## src/rtl/seq_decoder.sv

```systemverilog
// seq_decoder: registered one-hot decoder that holds each accepted code for HOLD cycles.
// Define DEC_SCAN_EN to add the scan input, which walks a single bit across y.
module seq_decoder #(
  parameter int unsigned IN_W = 2,
  parameter int unsigned HOLD = 4
) (
  input  logic                clk,
  input  logic                rst_n,
  input  logic [IN_W-1:0]     in,
  input  logic                valid,
`ifdef DEC_SCAN_EN
  input  logic                scan,
`endif
  output logic                ready,
  output logic [2**IN_W-1:0]  y,
  output logic                busy,
  output logic                done
);

  localparam int unsigned N     = 2**IN_W;
  localparam int unsigned CNT_W = 8;
  localparam logic [CNT_W-1:0] CNT_LOAD = CNT_W'(HOLD - 1);

  typedef enum logic [1:0] {
    ST_IDLE,
    ST_HOLD
`ifdef DEC_SCAN_EN
    , ST_SCAN
`endif
  } state_t;

  state_t           r_state;
  state_t           w_state_nxt;
  logic [CNT_W-1:0] r_cnt;
  logic [CNT_W-1:0] w_cnt_nxt;
  logic [N-1:0]     r_y;
  logic [N-1:0]     w_y_nxt;
  logic             r_done;
  logic             w_done_nxt;
  logic             w_scan;
  logic [N-1:0]     w_dec;

`ifdef DEC_SCAN_EN
  assign w_scan = scan;
`else
  assign w_scan = 1'b0;
`endif

  assign w_dec = N'(1) << in;
  assign ready = (r_state == ST_IDLE) && !w_scan;
  assign busy  = (r_state != ST_IDLE);
  assign y     = r_y;
  assign done  = r_done;

  // State, counter and output registers; reset overrides everything.
  always_ff @(posedge clk) begin
    if (!rst_n) begin
      r_state <= ST_IDLE;
      r_cnt   <= '0;
      r_y     <= '0;
      r_done  <= 1'b0;
    end else begin
      r_state <= w_state_nxt;
      r_cnt   <= w_cnt_nxt;
      r_y     <= w_y_nxt;
      r_done  <= w_done_nxt;
    end
  end

  // Next-state and next-output logic.
  always_comb begin
    w_state_nxt = r_state;
    w_cnt_nxt   = r_cnt;
    w_y_nxt     = r_y;
    w_done_nxt  = 1'b0;
    case (r_state)
      ST_IDLE: begin
        w_y_nxt = '0;
`ifdef DEC_SCAN_EN
        if (w_scan) begin
          w_state_nxt = ST_SCAN;
          w_y_nxt     = N'(1);
          w_cnt_nxt   = CNT_LOAD;
        end else
`endif
        if (valid && ready) begin
          w_state_nxt = ST_HOLD;
          w_y_nxt     = w_dec;
          w_cnt_nxt   = CNT_LOAD;
        end
      end
      ST_HOLD: begin
        if (r_cnt == '0) begin
          w_state_nxt = ST_IDLE;
          w_y_nxt     = '0;
          w_done_nxt  = 1'b1;
        end else begin
          w_cnt_nxt = r_cnt - CNT_W'(1);
        end
      end
`ifdef DEC_SCAN_EN
      // Walk ends once the top bit has served its full hold.
      ST_SCAN: begin
        if (r_cnt != '0) begin
          w_cnt_nxt = r_cnt - CNT_W'(1);
        end else if (r_y[N-1]) begin
          w_state_nxt = ST_IDLE;
          w_y_nxt     = '0;
          w_done_nxt  = 1'b1;
        end else begin
          w_y_nxt   = r_y << 1;
          w_cnt_nxt = CNT_LOAD;
        end
      end
`endif
      default: begin
        w_state_nxt = ST_IDLE;
        w_y_nxt     = '0;
        w_cnt_nxt   = '0;
      end
    endcase
  end

endmodule

```

## config.mk

```make
export PLATFORM = ihp-sg13g2
export DESIGN_NAME = seq_decoder
export DESIGN_NICKNAME = d
export VERILOG_FILES = /design/src/rtl/seq_decoder.sv
export SDC_FILE = /design/constraint.sdc
export NUM_CORES = 1
export LEC_CHECK = 0
export BUFFER_PORTS_ARGS = -buffer_cell sg13g2_buf_1
export CORE_AREA = 17 17 80 83
export CTS_CLUSTER_SIZE = 6
export DETAILED_ROUTE_END_ITERATION = 10
export DIE_AREA = 0 0 97 100
export GPL_ROUTABILITY_DRIVEN = 0
export PLACE_DENSITY = 0.62
export SLEW_MARGIN = 20
export SYNTH_ARGS = -nofsm -noshare
export SYNTH_HDL_FRONTEND = slang
export SYNTH_SLANG_ARGS = --single-unit
```

## constraint.sdc

```tcl
create_clock -name clk -period 2.5 [get_ports clk]
set_input_delay 0.25 -clock clk [delete_from_list [all_inputs] [get_ports clk]]
set_output_delay 0.25 -clock clk [all_outputs]
set_load 0.03 [all_outputs]
```

### Yosys cells after proc, flatten, opt, wreduce, memory -nomap -nowiden

Cells that the tools add are included.

| word-level totals | value |
|---|---|
| logic and storage cells | 27 |
| output and inout port bits | 7 |
| register bits | 15 |
| input port bits | 5 |

| cells by class | value |
|---|---|
| add/sub/neg operators | 1 |
| reduce and logical (&&, ||, !) cells | 7 |
| equal/unequal tests | 4 |
| multiplexer cells | 10 |
| shift operators | 1 |

Operators by type and width:

| operator | number |
|---|---|
| $mux 8 | 2 |
| $pmux 8 s2 | 1 |
| $logic_not 8->1 | 1 |
| $mux 4 | 2 |
| $pmux 4 s2 | 1 |
| $sub 8x1->8 const B | 1 |
| $reduce_and 2->1 | 3 |
| $mux 2 | 2 |
| $ne 2x2->1 const B | 2 |
| $pmux 2 s2 | 1 |
| $shl 1x2->4 const A | 1 |
| $eq 2x1->1 const B | 1 |
| $logic_not 2->1 | 1 |
| $ne 2x1->1 const B | 1 |
| $reduce_bool 2->1 | 1 |
| $logic_and 1x1->1 | 1 |
| $mux 1 | 1 |

### Depth between registers and ports, before layout

Gate-level depths: netlist of run 1.

| depth | value |
|---|---|
| depth after elaboration | 4 |
| depth in mapped cells | 4 |
| gate-level depth less buffers | 4 |

### Worst setup path after synthesis of run 1

Ideal clock, no wire load.

| path | value |
|---|---|
| path kind | register to register |
| start point | register r_state[0] |
| end point | register r_cnt[3] |
| path buffers | 0 |
| clock period less this slack | 0.941 ns |
| cell stages (with the launch flop) | 5 |
| data required time | 2.382 ns |
| slack | 1.559 ns |
| arrival time | 0.823 ns |
| setup time | 0.118 ns |
| cell sequence | dfrbpq_1 -> inv_1 -> a21oi_2 -> nand3b_1 -> mux2_1 |

| between the ends | value |
|---|---|
| longest elaborated chain between the ends | 4 |
| elaborated cells between the ends (all ways) | 7 |
| those cells by class | 3 x eq/ne; 1 x mux; 3 x reduce/logical |

RTL lines:

| element | line | RTL |
|---|---|---|
| start, declared | 32 | `state_t r_state;` |
| start signal, assigned | 63 | `r_state <= w_state_nxt;` |
| $logic_not 2->1 (*) | 50 | `assign ready = (r_state == ST_IDLE) && !w_scan;` |
| named net ready | 14 | `output logic ready,` |
| $logic_and 1x1->1 | 86 | `if (valid && ready) begin` |
| $ne 2x1->1 (no line) | -- |  |
| $reduce_and 2->1 (no line) | -- |  |
| end signal, assigned | 64 | `r_cnt <= w_cnt_nxt;` |
| end, declared | 34 | `logic [CNT_W-1:0] r_cnt;` |

Mark *: on every way through the listed nets, which the timed path passes. The rest lies on a longest branch.
A chain may end at the register's enable or synchronous reset.

### Worst setup path after layout of run 1

| path | value |
|---|---|
| start point | register r_state[0] |
| end point | output busy |

| between the ends | value |
|---|---|
| longest elaborated chain between the ends | 1 |

RTL lines:

| element | line | RTL |
|---|---|---|
| $reduce_bool 2->1 | 51 | `assign busy = (r_state != ST_IDLE);` |
| end, declared | 16 | `output logic busy,` |

No other way between the ends.

==> impl_results.md, run 1 <==
- Tapcells: 0
- Global routing's busiest layer: Metal2
- Initial Utilization: 0.3558
- Most frequent cells in the layout: 14 x dfrbpq_1, 14 x tiehi, 12 x buf_1, 11 x nor3_1, 7 x a21oi_1
- Postcts setup bufs: 0
- Post-synth top area share: 0.5108
- Clock Path Buffers: 2
- Multi-input gate area: 615.1 µm²
- Die W: 97 µm
- Crit path largest cell delay: 0.27 ns
- Vias: 605
- Mapped Area: 1343 µm²
- Drt first-iter violations: 43
- Slew Limit Fails: 0
- N_diodes: 0
- WP buf/inv: 2
- PostCTS Resize Cnt: 0
- Final wirelength: 2109 µm
- Final setup vio count: 0
- Seq. cell area: 685.8 µm²
- Synth top area cells: dfrbpq_1 51%, nor3_1 7.4%, a21oi_1 4.7%, a21o_1 3.8%, nor4_2 3.2%
- Total power: 0.4561 mW
- Vias in the first global route: 614
- IO Count: 12
- Max VDD drop: 703.1 µV
- Synth Register Bits: 14
- CP dominant cell by count: buf_1
- DR pass1 iterations: 4
- Final nets: 113
- Num CTS Buffers: 3
- Max-fanout violation count: 0
- WL/cell: 19.90 µm
- HPWL after DPL: 1692 µm
- Clk Latency, worst-skew pair: 0.17 ns
- CP Launch Type: flip-flop
- First-pass GRT wire length: 3556 µm
- Post-route design area: 1544 µm²
- Worst-path clk slew: 0.07 ns
- RSZ-0062 raised after global routing: no
- Sequential-to-total area share from yosys stat: 0.5108
- Max FO, Critical Path: 8
- Req. time, crit path: 2.25 ns
- Worst slew margin: 0.9242
- Dpl cell area: 1517 µm²
- Peak Freq: 0.9275 GHz
- Tcrit/Tclk final: 0.4313
- Vias per Instance: 5.708
- Max cap viols: 0
- Total die area: 9700 µm²
- Clock Tree Root: buf_2
- Worst Setup End Kind: primary output
- Final Skew: 0.004579 ns
- Gr ovfl total: 0
- Area of the core: 3774 µm²
- PortBufs: 11
- DRT antenna net count: 0
- Avg Cell Area, Syn: 17.00 µm²
- Proportion of layout cells with a drive suffix above 1: 0.06604
- CP Class: reg -> out
- CP Cell Sequence: buf_1 -> buf_1
- Leakage: 142.4 nW
- FP Rows: 16
- Worst slew pin tran: 0.1901 ns
- Die Y: 100 µm
- Largest net degree at the start of global routing: 9
- Setup TNS: 0 ns
- Largest delay contributor family on the critical path: buffers and inverters
- Initial antenna violation count: 0
- DRC: 0
- Minimum clock period: 1.078 ns
- # fillers: 244
- Metal4 GRT Util: 0
- Yosys top cell by area: dfrbpq_1
- Unique masters post-synth: 24
- H-Tree Depth: 1
- CTS sink cnt: 14
- Outcome: complete, no violations
- Global routing usage on Metal2: 0.08897
- Ys Warns: 1
- HP Class: in -> reg
- Worst EP arrival: 0.83 ns
- PnR worst setup slack: 1.422 ns
- Crit-path slowest cell: dfrbpq_1
- Post-Syn Instances: 79
- GRT Total Usage: 0.03354
- Hold buffer count at cts: 0
- WHS: 0.2976 ns
- P&R area growth vs syn: 15.00%
- Final hold vios: 0
- CTS tree: done
- GR Layer Usage Metal3: 0.05089
- Place WS: 1.544 ns
- Pwr per Cell Area: 295.4 nW/µm²
## power by group
part	switching, mW	internal (mW)
registers	0.0107	0.316
logic	0.0369	0.0260
clock network	0.0424	0.0242
total	0.0899	0.366
## flip-flops by register name (all words and copies together) (netlist names)
register / cells
y: 4
r_state: 1
done: 1
r_cnt: 8
## cells in the mapped netlist (all sizes together)
cell type / count
nor2b: 1
xor2: 2
o21ai: 3
or4: 1
a21oi: 8
a21o: 4
inv: 5
mux2: 2
dfrbpq: 14
tiehi: 1
nand3b: 3
buf: 1
nor4: 3
and3: 3
or2: 1
nand3: 2
nor2: 5
nand2: 4
and2: 4
nor3: 11
nand2b: 1
## routing by layer
metal,routed length [µm],part of all wire,vias to the layer above
Metal5,0,0,-
Metal2,1180,0.56,274
Metal3,927,0.44,2
Metal4,1,0.00047,0
Metal1,-,-,329
## cell type report
class,count,share of cell area
tie cells,14,0.06581
multi-input cells,58,0.3984
flip-flops and latches,14,0.4442
repair buffers,12,0.05640
clock buffers,3,0.01763
inverters,5,0.01763
## final timing paths
| kind | start | endpoint | slack, ns | depth (start not counted) |
|---|---|---|---|---|
| min | in[1] | y[1] | 0.30 | 3 |
| max | r_state[0] | busy | 1.42 | 2 |
| min reg2reg | y[1] | y[1] | 0.32 | 1 |
| max reg2reg | r_cnt[0] | r_cnt[6] | 1.54 | 4 |
## worst reg2reg max path, stage delays in order, from the launching register on
cell	delay (ns)
dfrbpq_1	0.25
nor2_1	0.17
and3_1	0.19
mux2_1	0.17
a21oi_1	0.07
## logic make-up (layout without fill, tap and decap cells)
family	Yosys count	after routing	synth area share
compound gates	15	15	0.1162
buf+inv	6	20	0.02568
xor+xnor	2	2	0.02162
simple gates	39	39	0.2932
other cells	1	14	0.005405
flops	14	14	0.5108
mux	2	2	0.02703
## metrics by stage
step / util / instances
after floorplan: - / 92
after global placement: 0.4019 / 103
after detailed placement: 0.4019 / 103
after CTS: 0.4091 / 106
after global routing: 0.4091 / 106
final: 0.4091 / 106
Note: power is estimated with default switching activity, not from simulation.
==> run 2, diff against run 1 <==
ABC_AREA = 1   (was default)
PLACE_DENSITY = 0.6   (was 0.62)
clock period = 1.1 ns   (was 2.5 ns; I/O delays follow)
==> run 2 against run 1 <==
First-iteration DRC count shrank 33%. Register-to-register slack got worse by 1.5 ns. Sequential power increased by 130%. Synthesized cell count did not move. Combinational power rose to 3.4 times the previous value. Cell count up 9.4%. Sequential share of layout area decreased by 0.18 points. Utilization rose by 0.38 points. Power increased by 140%. Via count increased by 0.83%. Setup slack worse by 1.4 ns. Highest routed layer unchanged.
==> impl_results.md, run 2 <==
- Worst slew pin tran: 0.1858 ns (-0.004248 ns)
- Metal3 WL post-DR: 895 µm (-3.5%)
- P&R area growth vs syn: 24.85%
- Gr ovfl total: 0 (unchanged)
- Yosys top cell by area: dfrbpq_1
- Max VDD drop: 3461 µV (+390%)
- Synth top area cells: dfrbpq_1 55%, a21oi_1 8.7%, nand3_1 8.0%, nand2_1 6.4%, inv_1 4.8%
- Final hold vios: 0 (unchanged)
- Drt first-iter violations: 29 (-33%)
- Initial Utilization: 0.3308 (-0.02500)
- Worst slew margin: 0.9259 (+0.001694)
- Total die area: 9700 µm² (unchanged)
- Req. time, crit path: 1.15 ns (-1.10 ns)
- Post-synth top area share: 0.5494 (+0.03861)
- Vias per Instance: 5.259 (-7.9%)
- Final Skew: 0.007861 ns (+0.003282 ns)
- Mapped Area: 1248 µm² (-7.0%)
- Avg Cell Area, Syn: 15.80 µm² (-7.0%)
- Outcome: complete, no violations
- FP Rows: 16 (unchanged)
- Max-fanout violation count: 0 (unchanged)
- CP Launch Type: flip-flop
- WHS: 0.08998 ns (-0.2076 ns)
- Initial antenna violation count: 0 (unchanged)
- DRT antenna net count: 0 (unchanged)
- Slew Limit Fails: 0 (unchanged)
- Proportion of layout cells with a drive suffix above 1: 0.1293 (+0.06327)
- Metal2 WL: 1171 µm (-0.76%)
- Post-route design area: 1559 µm² (+0.94%)
- Reg2Reg Depth: 8 (+4)
- CTS tree: done
- Worst Setup End Kind: flip-flop
- Leakage: 141.6 nW (-0.58%)
- Die Y: 100 µm (unchanged)
- Area of the core: 3774 µm² (unchanged)
- Pwr per Cell Area: 716.0 nW/µm² (+140%)
- Tcrit/Tclk final: 0.9578
- Worst hold path depth: 3 (unchanged)
- PortBufs: 11 (unchanged)
- Top FF cell, synth: dfrbpq_1
- Ys Warns: 1 (unchanged)
- GRT Total Usage: 0.03198 (-0.001560)
- Tapcells: 0 (unchanged)
- Dpl cell area: 1459 µm² (-3.8%)
- Clk Latency, worst-skew pair: 0.18 ns (about the same)
- HPWL after DPL: 1613 µm (-4.7%)
- Routed wl Metal4: 15 µm (+1400%)
- WL/cell: 17.96 µm (-9.7%)
- DR pass1 iterations: 4 (unchanged)
- CTS sink cnt: 14 (unchanged)
- Clock Path Buffers: 2 (unchanged)
- IO Count: 12 (unchanged)
- Vias: 610 (+0.83%)
- Clock Tree Root: buf_2
- H-Tree Depth: 1 (unchanged)
- Unique masters post-synth: 17 (-29%)
- Post-Syn Instances: 79 (unchanged)
- Count leader, synth: dfrbpq_1
- Die W: 97 µm (unchanged)
- Minimum clock period: 1.054 ns
- First-pass GRT wire length: 3369 µm (-5.3%)
- Sequential-to-total area share from yosys stat: 0.5494 (+0.03861)
- Worst EP arrival: 1.11 ns (+0.28 ns)
- Max reg flops: 8 (unchanged)
- HP Class: in -> reg
- Most frequent cells in the layout: 20 x buf_1, 14 x tiehi, 12 x dfrbpq_1
- Synth Register Bits: 14 (unchanged)
- Most common library cells after synthesis: 14 x dfrbpq_1, 12 x a21oi_1, 11 x inv_1, 11 x nand2_1, 11 x nand3_1
- Hold buffer count at cts: 0 (unchanged)
- N_diodes: 0 (unchanged)
- DRC: 0 (unchanged)
- Num CTS Buffers: 3 (unchanged)
- Largest net degree at the start of global routing: 9 (unchanged)
- Commonest non-fill, non-tap cell in the layout: buf_1
- Final wirelength: 2083 µm (-1.2%)
- # fillers: 252 (+3.3%)
- Max cap viols: 0 (unchanged)
- Final nets: 123 (+8.8%)
- CP Class: reg -> reg
- RSZ-0062 raised after global routing: yes
- Peak Freq: 0.9492 GHz
- Worst-path clk slew: 0.08 ns (about the same)
- Max FO, Critical Path: 6 (-2)
- Vias in the first global route: 620 (+0.98%)
- Final setup vio count: 0 (unchanged)
- Top reg by flops: r_cnt
run 2: cell types whose count changed after synthesis, moves of 3 or more:
| cell | previous run | this run |
|---|---|---|
| nor2_1 | 5 | 2 |
| xnor2_1 | 0 | 3 |
| a21o_1 | 4 | 0 |
| nand3b_1 | 3 | 0 |
| and3_1 | 3 | 0 |
| inv_1 | 5 | 11 |
| and2_1 | 3 | 0 |
| a21oi_1 | 7 | 12 |
| nor3_1 | 11 | 0 |
| nand2_1 | 4 | 11 |
| nand3_1 | 2 | 11 |
run 2: power breakdown:
group / switching (mW) / internal [mW]
sequential: 0.0151 / 0.729
clock: 0.103 / 0.0551
combinational: 0.127 / 0.0866
total: 0.245 / 0.871
run 2: cells by family after synthesis:
logic type / after synthesis / synth area share
AO/OA/AOI/OAI: 16 / 0.1163
XOR/XNOR: 3 / 0.03488
buffers and inverters: 13 / 0.06250
flip-flops: 14 / 0.5494
other: 1 / 0.005814
AND/OR/NAND/NOR: 32 / 0.2311
run 2: cell type report:
class / count / area [µm²] / share of cell area
clock buffers: 3 / 27.22 / 0.01746
inverters: 12 / 70.76 / 0.04540
multi-input cells: 51 / 486.3 / 0.3120
flip-flops and latches: 14 / 689.5 / 0.4424
tie cells: 14 / 101.6 / 0.06519
repair buffers: 22 / 183.3 / 0.1176
run 2: layer usage:
metal / vias up / global-route usage / share of wire
Metal3: 8 / 0.05089 / 0.43
Metal5: - / 0 / 0
Metal1: 330 / - / -
Metal2: 272 / 0.08151 / 0.56
Metal4: 0 / 0 / 0.0072
run 2: through the flow:
step | utilization | power, mW | TNS [ns] | worst slack (ns) | instances
global route | 0.4130 | 1.169 | -0.5560 | -0.07965 | 116
floorplan | - | 0.8860 | 0 | 0.05056 | 92
CTS | 0.3938 | 1.088 | 0 | 0.03592 | 111
global placement | 0.3865 | 0.9370 | 0 | 0.1209 | 108
detailed placement | 0.3865 | 0.9405 | 0 | 0.05649 | 108
finish | 0.4130 | 1.116 | 0 | 0.04644 | 116
run 2: repair_timing:
action                     CTS  global route
setup buffers                0             5
gates resized for setup      0             6
setup endpoints to repair    0            10
run 2: worst max-delay path, stage by stage, from the launching register on:
cell      delay, ns
dfrbpq_2       0.21
nor2_2         0.06
nand3_1        0.12
nor3_2         0.10
nand3_1        0.11
nand2_2        0.09
buf_1          0.09
nand3_1        0.07
a21oi_1        0.08
run 2: final timing paths:
check                               from        to  slack, ns
worst min-delay path               rst_n  r_cnt[0]       0.09
worst max register to register  r_cnt[0]  r_cnt[4]       0.05
worst min register to register  r_cnt[7]      done       0.29
worst max-delay path            r_cnt[0]  r_cnt[4]       0.05
==> run 3, diff against run 2 <==
BUFFER_PORTS_ARGS = -buffer_cell sg13g2_buf_2   (was -buffer_cell sg13g2_buf_1)
==> run 3 against run 2 <==
Clock-buffer cell count unchanged. Critical path type unchanged. Register-to-register slack about the same. Wire length up 2.5%. Sequential power about the same. Critical endpoint unchanged. Final area up 2.6%. Die area unchanged. Largest cell class unchanged. Setup slack worse by 0.0026 ns.
==> impl_results.md, run 3 (same netlist as run 2, synthesis figures left out) <==
- Outcome: complete, no violations
- Tapcells: 0 (unchanged)
- Clock Tree Root: buf_2
- Clk Latency, worst-skew pair: 0.17 ns (about the same)
- Metal3 WL post-DR: 909 µm (+1.6%)
- Initial Utilization: 0.3308 (unchanged)
- PnR worst setup slack: 0.04380 ns (-0.002633 ns)
- # fillers: 250 (-0.79%)
- Final wirelength: 2136 µm (+2.5%)
- GRT Total Usage: 0.03521 (+0.003232)
- Metal2 WL: 1132 µm (-3.3%)
- Pwr per Cell Area: 701.8 nW/µm² (-2.0%)
- Vias in the first global route: 630 (+1.6%)
- HP Start: rst_n
- Place WS: 0.07749 ns (+0.02100 ns)
- Clock Path Buffers: 2 (unchanged)
- RSZ-0062 raised after global routing: yes
- R2r setup slk: 0.04 ns (about the same)
- FP Rows: 16 (unchanged)
- CP dominant cell by count: nand3_1
- Final nets: 123 (unchanged)
- HPWL after DPL: 1634 µm (+1.3%)
- Minimum clock period: 1.056 ns (+0.002633 ns)
- WHS: 0.1078 ns (+0.01786 ns)
- Worst slew pin tran: 0.1421 ns (-0.04375 ns)
- Leakage: 139.2 nW (-1.7%)
- CP Class: reg -> reg
- Largest net degree at the start of global routing: 9 (unchanged)
- CTS sink cnt: 14 (unchanged)
- N_diodes: 0 (unchanged)
- Peak Freq: 0.9468 GHz (-0.25%)
- Final Skew: 0.001210 ns (-0.006651 ns)
- Reg2Reg Depth: 8 (unchanged)
- CP Cell Sequence: nor2_2 -> nand3_1 -> nor3_2 -> nand3_1 -> nand2_2 -> buf_1 -> nand3_1 -> a21oi_1
- IO Count: 12 (unchanged)
- Vias per Instance: 5.310 (+0.98%)
- Max reg flops: 8 (unchanged)
- Worst EP arrival: 1.11 ns (about the same)
- Post-route design area: 1598 µm² (+2.6%)
- Top reg by flops: r_cnt
- Worst hold path depth: 3 (unchanged)
- Dpl cell area: 1479 µm² (+1.4%)
- Max FO, Critical Path: 6 (unchanged)
- Max cap viols: 0 (unchanged)
- H-Tree Depth: 1 (unchanged)
- Worst-path clk slew: 0.07 ns (about the same)
- Total die area: 9700 µm² (unchanged)
- Sequential fraction of design power: 0.665 (-0.002)
- Total power: 1.122 mW (+0.53%)
- HP Class: in -> reg
- Worst Setup End Kind: flip-flop
- PortBufs: 11 (unchanged)
- Drt first-iter violations: 46 (+59%)
- Die Y: 100 µm (unchanged)
- P&R area growth vs syn: 28.05%
- Tcrit/Tclk final: 0.9602 (+0.002393)
- Slew Limit Fails: 0 (unchanged)
- Worst Hold Path EP: r_cnt[1]
- Crit path largest cell delay: 0.21 ns (about the same)
- Req. time, crit path: 1.15 ns (about the same)
- Power Internal: 0.8826 mW (+1.4%)
- DR pass1 iterations: 4 (unchanged)
- CTS tree: done
- Routed wl Metal4: 95 µm (+530%)
- Logic pwr share: 0.201 (+0.010)
- Proportion of layout cells with a drive suffix above 1: 0.2414 (+0.1121)
- Final hold vios: 0 (unchanged)
- First-pass GRT wire length: 3686 µm (+9.4%)
- Area of the core: 3774 µm² (unchanged)
- Num CTS Buffers: 3 (unchanged)
- DRT antenna net count: 0 (unchanged)
- Reg2reg start: r_cnt[0]
- RR Endpoint: r_cnt[4]
- Clock power share: 0.134 (-0.008)
- Crit-path slowest cell: dfrbpq_2
- Die W: 97 µm (unchanged)
- WL/cell: 18.41 µm (+2.5%)
- NetSw: 0.2392 mW (-2.4%)
- Net Sw Frac: 0.2132 (-0.006390)
- CP Launch Type: flip-flop
- Gr ovfl total: 0 (unchanged)
- DRC: 0 (unchanged)
- Most frequent cells in the layout: 14 x buf_2, 14 x tiehi, 12 x dfrbpq_1, 11 x inv_1, 11 x nand3_1
- Worst slew margin: 0.9433 (+0.01745)
- Max-fanout violation count: 0 (unchanged)
- Final setup vio count: 0 (unchanged)
- Vias: 616 (+0.98%)
- Max VDD drop: 4219 µV (+22%)
- Initial antenna violation count: 0 (unchanged)
[run 3: cell types whose count changed in the layout (fill, tap and decap cells not counted)]
cell and delta:
buf_1 -11, buf_8 +1, buf_4 -1, a21oi_2 +2, a21oi_1 -2, buf_2 +11
[run 3: how the worst max path moves through the flow]
stage,startpoint,endpoint,slack (ns)
after floorplan,r_cnt[0],r_cnt[0],0.05
after global placement,r_cnt[2],y[0],0.11
after detailed placement,r_cnt[2],y[0],0.08
after CTS,r_cnt[2],r_cnt[3],0.05
after global routing,r_cnt[0],r_cnt[4],-0.1
final,r_cnt[0],r_cnt[4],0.04
[run 3: power groups by stage]
stage / Combinational [mW] / Clock (mW) / Sequential (mW)
6_report: 0.226 / 0.150 / 0.746
3_5_place_dp: 0.185 / 0 / 0.759
3_3_place_gp: 0.184 / 0 / 0.758
2_1_floorplan: 0.122 / 0 / 0.764
5_1_grt: 0.254 / 0.189 / 0.744
4_1_cts: 0.187 / 0.164 / 0.742
[run 3: metal layers]
| layer | global-route usage | part of all wire |
|---|---|---|
| Metal5 | 0 | 0 |
| Metal4 | 0 | 0.044 |
| Metal3 | 0.05355 | 0.43 |
| Metal2 | 0.09323 | 0.53 |
[run 3: final cells by class]
cell class | count | area [µm²] | area share
inverters | 12 | 70.76 | 0.04427
repair buffers | 22 | 212.3 | 0.1328
tie cells | 14 | 101.6 | 0.06356
multi-input cells | 51 | 497.1 | 0.3110
flip-flops and latches | 14 | 689.5 | 0.4313
clock buffers | 3 | 27.22 | 0.01703
[run 3: stage by stage]
| stage | setup TNS (ns) | utilization | instances |
|---|---|---|---|
| finish | 0 | 0.4236 | 116 |
| floorplan | 0 | - | 92 |
| CTS | 0 | 0.3990 | 111 |
| global route | -0.7861 | 0.4236 | 116 |
| detailed placement | 0 | 0.3918 | 108 |
| global placement | 0 | 0.3918 | 108 |
[run 3: worst max-delay path, delay by kind of cell, from the launching register on]
kind	cells	cell delay [ns]
and+or+nand+nor	6	0.56
AOI/OAI and AO/OA	1	0.08
DFF	1	0.21
buffers and inverters	1	0.09
[run 3: what timing repair did]
action	in CTS	in global routing
resized for setup	0	9
hold buffers	0	0
setup buffers	0	5
setup endpoints to repair	0	11
endpoints found under the hold margin	0	0
